$ cat src/rtl/pgm_pkg.sv
// Shared types and defaults for the packet generator scheduler.
// Holds the FSM encoding and parameter defaults.
package pgm_pkg;

  localparam int CNT_W_DEF   = 32;
  localparam int GAP_W_DEF   = 16;
  localparam int TIMEOUT_DEF = 1024;

  typedef enum logic [2:0] {
    S_IDLE = 3'd0,
    S_ARM  = 3'd1,
    S_WAIT = 3'd2,
    S_GAP  = 3'd3,
    S_FIN  = 3'd4
  } state_e;

  function automatic int imax(input int a, input int b);
    return (a > b) ? a : b;
  endfunction

endpackage

$ cat src/rtl/pgm_dcnt.sv
// Loadable down-counter shared by the gap and read-timeout phases.
// Ports: load_i/val_i load, dec_i decrement, last_o when count is 1.
module pgm_dcnt #(
  parameter int W = 16
) (
  input  logic         clk,
  input  logic         rst,
  input  logic         load_i,
  input  logic         dec_i,
  input  logic [W-1:0] val_i,
  output logic         last_o
);

  logic [W-1:0] cnt_q;

  always_ff @(posedge clk) begin
    if (rst) begin
      cnt_q <= '0;
    end else if (load_i) begin
      cnt_q <= val_i;
    end else if (dec_i && (cnt_q != '0)) begin
      cnt_q <= cnt_q - W'(1);
    end
  end

  // Count N covers N cycles in the phase: the Nth cycle sees 1.
  assign last_o = (cnt_q == W'(1));

endmodule

$ cat src/rtl/pgm_sched.sv
// Packet generator scheduler: paces rd_start pulses to a RAM reader.
// Ports: cfg_* config, rd_start/rd_done reader handshake, sent_* status.
module pgm_sched
  import pgm_pkg::*;
#(
  parameter int CNT_W   = CNT_W_DEF,
  parameter int GAP_W   = GAP_W_DEF,
  parameter int TIMEOUT = TIMEOUT_DEF
) (
  input  logic             clk,
  input  logic             rst,
  input  logic             cfg_load,
  input  logic [CNT_W-1:0] cfg_pkt_num,
  input  logic [GAP_W-1:0] cfg_gap,
  input  logic             cfg_en,
  input  logic             pkt_stored,
  input  logic             in_alf,
  output logic             rd_start,
  input  logic             rd_done,
  output logic             sent_start_flag,
  output logic             sent_finish_flag,
  output logic [CNT_W-1:0] sent_cnt,
  output logic             err_timeout
);

  localparam int TW = $clog2(TIMEOUT + 1);
  localparam int DW = imax(GAP_W, TW);
  localparam logic [DW-1:0] TO_V = DW'(TIMEOUT);

  state_e           state_q;
  state_e           state_d;
  logic             rd_start_q;
  logic             start_q;
  logic             fin_q;
  logic [CNT_W-1:0] cnt_q;
  logic             err_q;
  logic [CNT_W-1:0] pkt_num_q;
  logic [GAP_W-1:0] gap_q;
  logic             rearm_q;

  logic             dc_load;
  logic             dc_dec;
  logic [DW-1:0]    dc_val;
  logic             dc_last;
  logic [CNT_W-1:0] cnt_inc;
  logic             pkt_hit;

  assign cnt_inc = cnt_q + CNT_W'(1);
  assign pkt_hit = (pkt_num_q != '0) && (cnt_inc == pkt_num_q);

  // ARM keeps the timeout preloaded; rd_done swaps in the gap length.
  assign dc_load = (state_q == S_ARM)
                || ((state_q == S_WAIT) && rd_done);
  assign dc_val  = (state_q == S_ARM) ? TO_V : DW'(gap_q);
  assign dc_dec  = (state_q == S_WAIT) || (state_q == S_GAP);

  pgm_dcnt #(
    .W (DW)
  ) u_dcnt (
    .clk    (clk),
    .rst    (rst),
    .load_i (dc_load),
    .dec_i  (dc_dec),
    .val_i  (dc_val),
    .last_o (dc_last)
  );

  always_comb begin
    state_d = state_q;
    unique case (state_q)
      S_IDLE: begin
        if (cfg_en && pkt_stored && rearm_q) state_d = S_ARM;
      end
      S_ARM: begin
        if (!cfg_en)      state_d = S_FIN;
        else if (!in_alf) state_d = S_WAIT;
      end
      S_WAIT: begin
        if (rd_done) begin
          if (pkt_hit)           state_d = S_FIN;
          else if (!cfg_en)      state_d = S_FIN;
          else if (gap_q != '0)  state_d = S_GAP;
          else                   state_d = S_ARM;
        end else if (dc_last) begin
          state_d = S_FIN;
        end
      end
      S_GAP: begin
        if (!cfg_en)      state_d = S_FIN;
        else if (dc_last) state_d = S_ARM;
      end
      S_FIN:   state_d = S_IDLE;
      default: state_d = S_IDLE;
    endcase
  end

  always_ff @(posedge clk) begin
    if (rst) begin
      state_q    <= S_IDLE;
      rd_start_q <= 1'b0;
      start_q    <= 1'b0;
      fin_q      <= 1'b0;
      cnt_q      <= '0;
      err_q      <= 1'b0;
      pkt_num_q  <= '0;
      gap_q      <= '0;
      rearm_q    <= 1'b1;
    end else begin
      state_q    <= state_d;
      rd_start_q <= (state_q == S_ARM) && (state_d == S_WAIT);
      fin_q      <= (state_d == S_FIN);

      if ((state_q == S_IDLE) && cfg_load) begin
        pkt_num_q <= cfg_pkt_num;
        gap_q     <= cfg_gap;
      end

      // A session may only start after cfg_en was seen low in IDLE.
      if ((state_q == S_IDLE) && !cfg_en) rearm_q <= 1'b1;
      else if (state_d == S_FIN)          rearm_q <= 1'b0;

      if ((state_q == S_IDLE) && (state_d == S_ARM)) begin
        cnt_q   <= '0;
        err_q   <= 1'b0;
        start_q <= 1'b1;
      end else if (state_d == S_FIN) begin
        start_q <= 1'b0;
      end

      if ((state_q == S_WAIT) && rd_done) cnt_q <= cnt_inc;

      if ((state_q == S_WAIT) && !rd_done && dc_last) err_q <= 1'b1;
    end
  end

  assign rd_start         = rd_start_q;
  assign sent_start_flag  = start_q;
  assign sent_finish_flag = fin_q;
  assign sent_cnt         = cnt_q;
  assign err_timeout      = err_q;

endmodule

$ cat config.mk
export PLATFORM = ihp-sg13g2
export DESIGN_NAME = pgm_sched
export DESIGN_NICKNAME = d
export VERILOG_FILES = /design/src/rtl/pgm_pkg.sv /design/src/rtl/pgm_dcnt.sv /design/src/rtl/pgm_sched.sv
export SDC_FILE = /design/constraint.sdc
export NUM_CORES = 1
export LEC_CHECK = 0
export BUFFER_PORTS_ARGS = -buffer_cell sg13g2_buf_2
export CAP_MARGIN = 20
export CORE_ASPECT_RATIO = 1.1
export CORE_MARGIN = 24
export CORE_UTILIZATION = 59
export DETAILED_ROUTE_END_ITERATION = 6
export PLACE_DENSITY = 0.82
export RECOVER_POWER = 50
export SYNTH_ARGS = -nofsm -noshare
export SYNTH_HDL_FRONTEND = slang
export SYNTH_SLANG_ARGS = --single-unit
$ cat constraint.sdc
create_clock -name clk -period 2.2 [get_ports clk]
set_clock_uncertainty 0.1 [all_clocks]
set_input_delay 0.22 -clock clk [delete_from_list [all_inputs] [get_ports clk]]
set_output_delay 0.22 -clock clk [all_outputs]
set_load 0.1 [all_outputs]
==> results of run 1 <==
## state kept, by name, indices dropped and copies added, names as in the netlist
name and count:
gap_q 16, sent_start_flag 1, pkt_num_q 32, u_dcnt.cnt_q 16, state_q 3, rearm_q 1
err_timeout 1, rd_start 1, sent_cnt 32
## repair_timing
item                                    4_1_cts  5_1_grt
gates resized for setup                       0        1
endpoints found under the setup margin        0        3
hold buffers                                 47        0
setup buffers                                 0        3
hold endpoints to repair                     47        0
## routing by layer
metal   track usage, %  part of all wire (%)  vias up
Metal1               -                     -     3410
Metal4           0.528                   6.9        9
Metal2            26.0                    51     3062
Metal5               0                  0.16        -
Metal3            14.8                    42      286
## worst paths after layout
check / startpoint / endpoint / depth (start not counted) / slack, ns
worst max register to register: sent_cnt[8] / state_q[2] / 8 / 0.17
worst min register to register: u_dcnt.cnt_q[11] / u_dcnt.cnt_q[11] / 2 / 0.19
worst max-delay path: sent_cnt[8] / state_q[2] / 8 / 0.17
worst min-delay path: cfg_gap[0] / gap_q[0] / 3 / 0.02
## cells by family after synthesis
group,count (synthesis)
other cells,1
compound gates,197
buf+inv,93
mux,1
flops,103
xor+xnor,34
simple gates,409
## Yosys cell counts
master    count  area share (%)
buf_1        51             3.1
buf_8        11             2.2
a21oi_1     104             7.9
nand2b_1     14             1.1
nand2_1     149             9.0
nor4_2        5            0.91
tiehi         1           0.060
and4_1        5            0.60
dfrbpq_1    103              42
and3_1        4            0.42
o21ai_1      48             3.6
a22oi_1      21             1.9
nor3_2        1            0.14
buf_2         3            0.23
nor2b_1      15             1.1
nand2_2       1           0.091
nor3_1       46             3.5
nand4_1      24             2.2
or2_1         6            0.45
nand3_1      33             2.5
buf_16        1            0.38
a21o_1       17             1.8
or4_1         6            0.73
xnor2_1      22             2.7
buf_4         7            0.85
nor2_2        2            0.18
or3_1         3            0.32
and2_1       11            0.83
mux2_2        1            0.17
nand3b_1      9            0.95
inv_1        20            0.91
nor4_1       16             1.5
xor2_1       12             1.5
nor2_1       59             3.6
a221oi_1      7            0.85
## layout by cell type, fill, tap and decap left out, drive strengths merged
| cell | count |
|---|---|
| a21o | 17 |
| a21oi | 104 |
| a221oi | 7 |
| a22oi | 21 |
| and2 | 11 |
| and3 | 4 |
| and4 | 5 |
| buf | 184 |
| dfrbpq | 103 |
| dlygate4sd3 | 47 |
| inv | 29 |
| mux2 | 1 |
| nand2 | 150 |
| nand2b | 14 |
| nand3 | 33 |
| nand3b | 9 |
| nand4 | 24 |
| nor2 | 61 |
| nor2b | 15 |
| nor3 | 47 |
| nor4 | 21 |
| o21ai | 48 |
| or2 | 6 |
| or3 | 3 |
| or4 | 6 |
| tiehi | 103 |
| xnor2 | 22 |
| xor2 | 12 |
## per-stage QoR
stage	setup WS, ns	cell area, um^2
after global placement	0.183	13300
after detailed placement	0.112	13300
final	0.169	14900
after CTS	0.0805	14900
after global routing	0.00997	14900
after floorplan	0.0174	12800
## where the power goes
| group | internal [uW] | switching [uW] |
|---|---|---|
| combinational | 213 | 270 |
| sequential | 2630 | 56.3 |
| clock | 1130 | 575 |
| total | 3980 | 901 |
## cell type report
type                       instances  area [um^2]
multi-input combinational        641         6040
tie                              103          748
inverter                          20          109
sequential                       103         5070
fill                             871         4660
clock buffer                      23          793
timing repair buffer             208         2050
clock inverter                     9         49.0
## worst max-delay path: stages, from the launching register on
cell and delay [ns]:
dfrbpq_2 0.22, nand3_1 0.28, nor4_2 0.28, nand2_1 0.16
xnor2_1 0.12, or4_1 0.20, or4_1 0.23, or3_1 0.16
a221oi_1 0.12
==> flow_summary.json, run 1 <==
{
  "track_usage_pct": 10.0,
  "ctsRootBufferMaster": "buf_8",
  "critPathRequiredTime_ns": 2.26,
  "diodes": 0,
  "grt.overflow.total": 0,
  "drv_fanout": 1,
  "clk_latency_ns": 0.30,
  "violations": "fanout limit",
  "core_um2": 19500,
  "fin_crit_sh_pct": 92.3,
  "cp_max_fo": 7,
  "hp-class": "input port to flop",
  "final_util_pct": 76.1,
  "synth-simple-area-share_pct": 30.0,
  "portBuffers": 90,
  "wl_metal2_mm": 13.7,
  "synth-warning-count": 1,
  "rsz0062_at_grt": "false",
  "wl_per_cell_um": 24.4,
  "die_h_um": 198,
  "drive_gt1_share_pct": 8.85,
  "drc_errors": 0,
  "netlist_instances": 838,
  "path_clk_slew_ns": 0.03,
  "tightest_slew_ns": 0.455,
  "num_vias": 6767,
  "place.gp.congestion": 0.519,
  "drt_iter0_drc": 555,
  "rows": 38,
  "relSlewSlack_pct": 81.9,
  "tritoncts": "done",
  "grt_antenna_before_repair": 0,
  "grt_max_degree": 17,
  "cp.arrival_ns": 2.09,
  "layout.cells.non_filler": 1107,
  "synthMuxAreaShare_pct": 0.166,
  "synth_comb_area_leader": "simple AND/OR/NAND/NOR gates",
  "finalSetupViolCount": 0,
  "grt_pass1_vias": 6488,
  "tns_ns": 0,
  "drt_first_pass_iters": 5,
  "ant_nets": 0,
  "io-pin-count": 91,
  "ys_seq_area_share_pct": 42.0,
  "die_area_um2": 36400,
  "viasPerCell": 6.11,
  "drv_slew": 0,
  "taps": 0,
  "power.total_uw": 4880,
  "cts_sinks": 103,
  "ys_ff_latch": 103,
  "die_w_um": 184,
  "numPlacedInstances": 1025,
  "grt_pass1_wl_mm": 42.1,
  "p_per_area_nw_per_um2": 328,
  "wl_mm": 27.0,
  "maxCapViolCount": 0,
  "synth_compound_area_share_pct": 16.0,
  "hpwl_mm": 19.8,
  "vdd_drop_max_mv": 10.6,
  "worst_setup_path_start_kind": "flop",
  "synthDistinctLibCells": 35,
  "timing_hold_violations_final": 0,
  "numCtsBuffers": 17,
  "synth_area_um2": 12000,
  "holdWs_ns": 0.0202,
  "syn_to_final_growth_pct": 23.8,
  "endpoint_kind": "flop",
  "min_period_ns": 2.03,
  "start_util_pct": 61.5,
  "nNetsFinal": 1149,
  "wl_metal4_mm": 1.87,
  "clockBufferDepth": 2,
  "htree_levels": 4,
  "status": "complete, but fails checks",
  "power_leakage_uw": 0.379,
  "crit_type": "flop to flop",
  "fmax_mhz": 492,
  "postSynthAreaPerCell_um2": 14.3,
  "synthXorXnorAreaFrac_pct": 4.11,
  "wl_metal3_mm": 11.4
}
Note: power is estimated with default switching activity, not from simulation.
==> run 2: changes to the inputs <==
==> constraint.sdc (replaced) <==
create_clock -name clk -period 2.2 [get_ports clk]
set_clock_uncertainty 0.1 [all_clocks]
set_input_delay 0.11 -clock clk [delete_from_list [all_inputs] [get_ports clk]]
set_output_delay 0.11 -clock clk [all_outputs]
set_load 0.1 [all_outputs]
==> run 2 against run 1 <==
  * Sequential share of layout area decreased by 0.20 points
  * Via count increased by 0.37%
  * Global-route usage increased by 0.17 points
  * Wire length increased by 1.6%
  * Combinational power increased by 2%
  * Flip-flop and latch count unchanged
  * Worst setup slack got worse by 0.044 ns
  * The run still ends with fanout limit unresolved
==> flow_summary.json, run 2 (same netlist as run 1, synthesis figures left out) <==
{
  "status": "complete, but fails checks",
  "violations": "fanout limit",
  "drive_gt1_share_pct": 9.16,
  "seqPwrFrac_pct": 55.2,
  "path_depth": 9,
  "mostFrequentLayoutCell": "nand2_1",
  "layout.cells.non_filler": 1113,
  "final_cell_mix": "149 x nand2_1, 109 x buf_1, 104 x a21oi_1",
  "wl_mm": 27.5,
  "tns_ns": 0,
  "portBuffers": 90,
  "numPlacedInstances": 1029,
  "clockBufferDepth": 2,
  "timing_hold_violations_final": 0,
  "diodes": 0,
  "cp.arrival_ns": 2.13,
  "hold_end": "state_q[2]",
  "grt_pass1_vias": 6609,
  "finalSetupViolCount": 0,
  "p_per_area_nw_per_um2": 326,
  "syn_to_final_growth_pct": 24.5,
  "drv_fanout": 1,
  "grt.overflow.total": 0,
  "place.gp.congestion": 0.515,
  "r2r_setup_slack_ns": 0.12,
  "num_vias": 6792,
  "endpoint_kind": "flop",
  "grt_max_degree": 17,
  "regArea_um2": 5070,
  "grt_antenna_before_repair": 0,
  "crit_type": "flop to flop",
  "path_clk_slew_ns": 0.03,
  "ant_nets": 0,
  "comb_power_share_pct": 10.2,
  "regToRegStartpoint": "sent_cnt[3]",
  "hp-class": "input port to flop",
  "critPathRequiredTime_ns": 2.25,
  "cpPeakStageDelay_ns": 0.30,
  "clk_latency_ns": 0.30,
  "drt_iter0_drc": 485,
  "fmax_mhz": 482,
  "rows": 38,
  "clkPwrFrac_pct": 34.6,
  "grt_pass1_wl_mm": 43.1,
  "numCtsBuffers": 17,
  "rsz0062_at_grt": "false",
  "core_um2": 19500,
  "fin_crit_sh_pct": 94.3,
  "die_area_um2": 36400,
  "power_switching_uw": 901,
  "start_util_pct": 61.5,
  "die_h_um": 198,
  "tritoncts": "done",
  "crit_path_cell_trace": "nand4_1 -> buf_2 -> or4_1 -> nor2_2 -> a221oi_1 -> a21o_1 -> or4_1 -> or3_1 -> a221oi_1",
  "fill_cells": 897,
  "hp-start": "rd_done",
  "maxCapViolCount": 0,
  "cp_max_fo": 8,
  "drc_errors": 0,
  "nNetsFinal": 1158,
  "htree_levels": 4,
  "wl_per_cell_um": 24.7,
  "io-pin-count": 91,
  "p_sw_share_pct": 18.5,
  "min_path_cells": 4,
  "taps": 0,
  "ctsRootBufferMaster": "buf_8",
  "worstRegToRegCells": 9,
  "tightest_slew_ns": 0.450,
  "drt_first_pass_iters": 5,
  "relSlewSlack_pct": 82.1,
  "power_leakage_uw": 0.372,
  "worst_setup_path_start_kind": "flop",
  "power.total_uw": 4870,
  "cts_sinks": 103,
  "die_w_um": 184,
  "internal_power_uw": 3970,
  "min_period_ns": 2.08,
  "drv_slew": 0,
  "multi_input_area_um2": 6050,
  "track_usage_pct": 10.2,
  "crit_slowest_cell": "or4_1",
  "crit_family": "simple AND/OR/NAND/NOR gates",
  "r2r-end": "state_q[2]",
  "vdd_drop_max_mv": 5.91,
  "cp_num_buf_inv": 1,
  "hpwl_mm": 20.4,
  "viasPerCell": 6.10
}
==> run 2: cell types whose count changed in the layout (fill, tap and decap cells not counted), sizes merged <==
cell,change
dlygate4sd3,+4
buf,+2
==> run 2: what timing repair did <==
| action | CTS | global route |
|---|---|---|
| endpoints found under the setup margin | 0 | 5 |
| hold buffers | 51 | 0 |
| resized for setup | 0 | 4 |
| setup buffers | 0 | 4 |
| endpoints found under the hold margin | 52 | 0 |
==> run 2: power groups by stage <==
stage               combinational [uW]  clock, uW  sequential [uW]
floorplan                          303          0             2700
global placement                   416          0             2710
detailed placement                 423          0             2710
CTS                                481       1710             2690
global route                       549       1760             2700
finish                             495       1680             2690
==> run 2: worst max-delay path by stage <==
stage / start / to / slack (ns)
after global routing: sent_cnt[3] / state_q[2] / 0.01
final: sent_cnt[3] / state_q[2] / 0.12
after detailed placement: sent_cnt[5] / state_q[2] / 0.10
after CTS: sent_cnt[5] / state_q[2] / 0.07
after global placement: sent_cnt[5] / state_q[2] / 0.19
after floorplan: sent_cnt[15] / state_q[2] / 0.02
==> run 2: through the flow <==
stage / worst slack (ns) / cell area (um^2) / hold slack (ns) / utilization [%]
floorplan: 0.0174 / 12800 / 0.111 / -
detailed placement: 0.104 / 13300 / 0.184 / 68.2
finish: 0.125 / 14900 / 0.0342 / 76.6
global placement: 0.191 / 13300 / 0.177 / 68.2
CTS: 0.0731 / 15000 / 0.0104 / 76.7
global route: 0.0125 / 14900 / 0.0268 / 76.6
==> run 2: final cells by class <==
type | instances | share of cell area (%)
multi-input combinational | 641 | 40.5
tie | 103 | 5.00
clock inverter | 9 | 0.328
sequential | 103 | 33.9
clock buffer | 20 | 5.16
timing repair buffer | 217 | 14.4
inverter | 20 | 0.728
==> run 2: worst register-to-register path: cells and delay by family, from the launching register on <==
kind	cells	stage delay [ns]
AND/OR/NAND/NOR	5	1.08
flip-flops	1	0.22
buffers and inverters	1	0.15
AO/OA/AOI/OAI	3	0.39
==> run 2: metal layers <==
metal | track usage, % | wire length [um] | vias to the layer above
Metal5 | 0 | 68 | -
Metal4 | 0.110 | 1560 | 10
Metal3 | 15.3 | 11500 | 291
Metal2 | 26.6 | 14300 | 3071
Metal1 | - | - | 3420
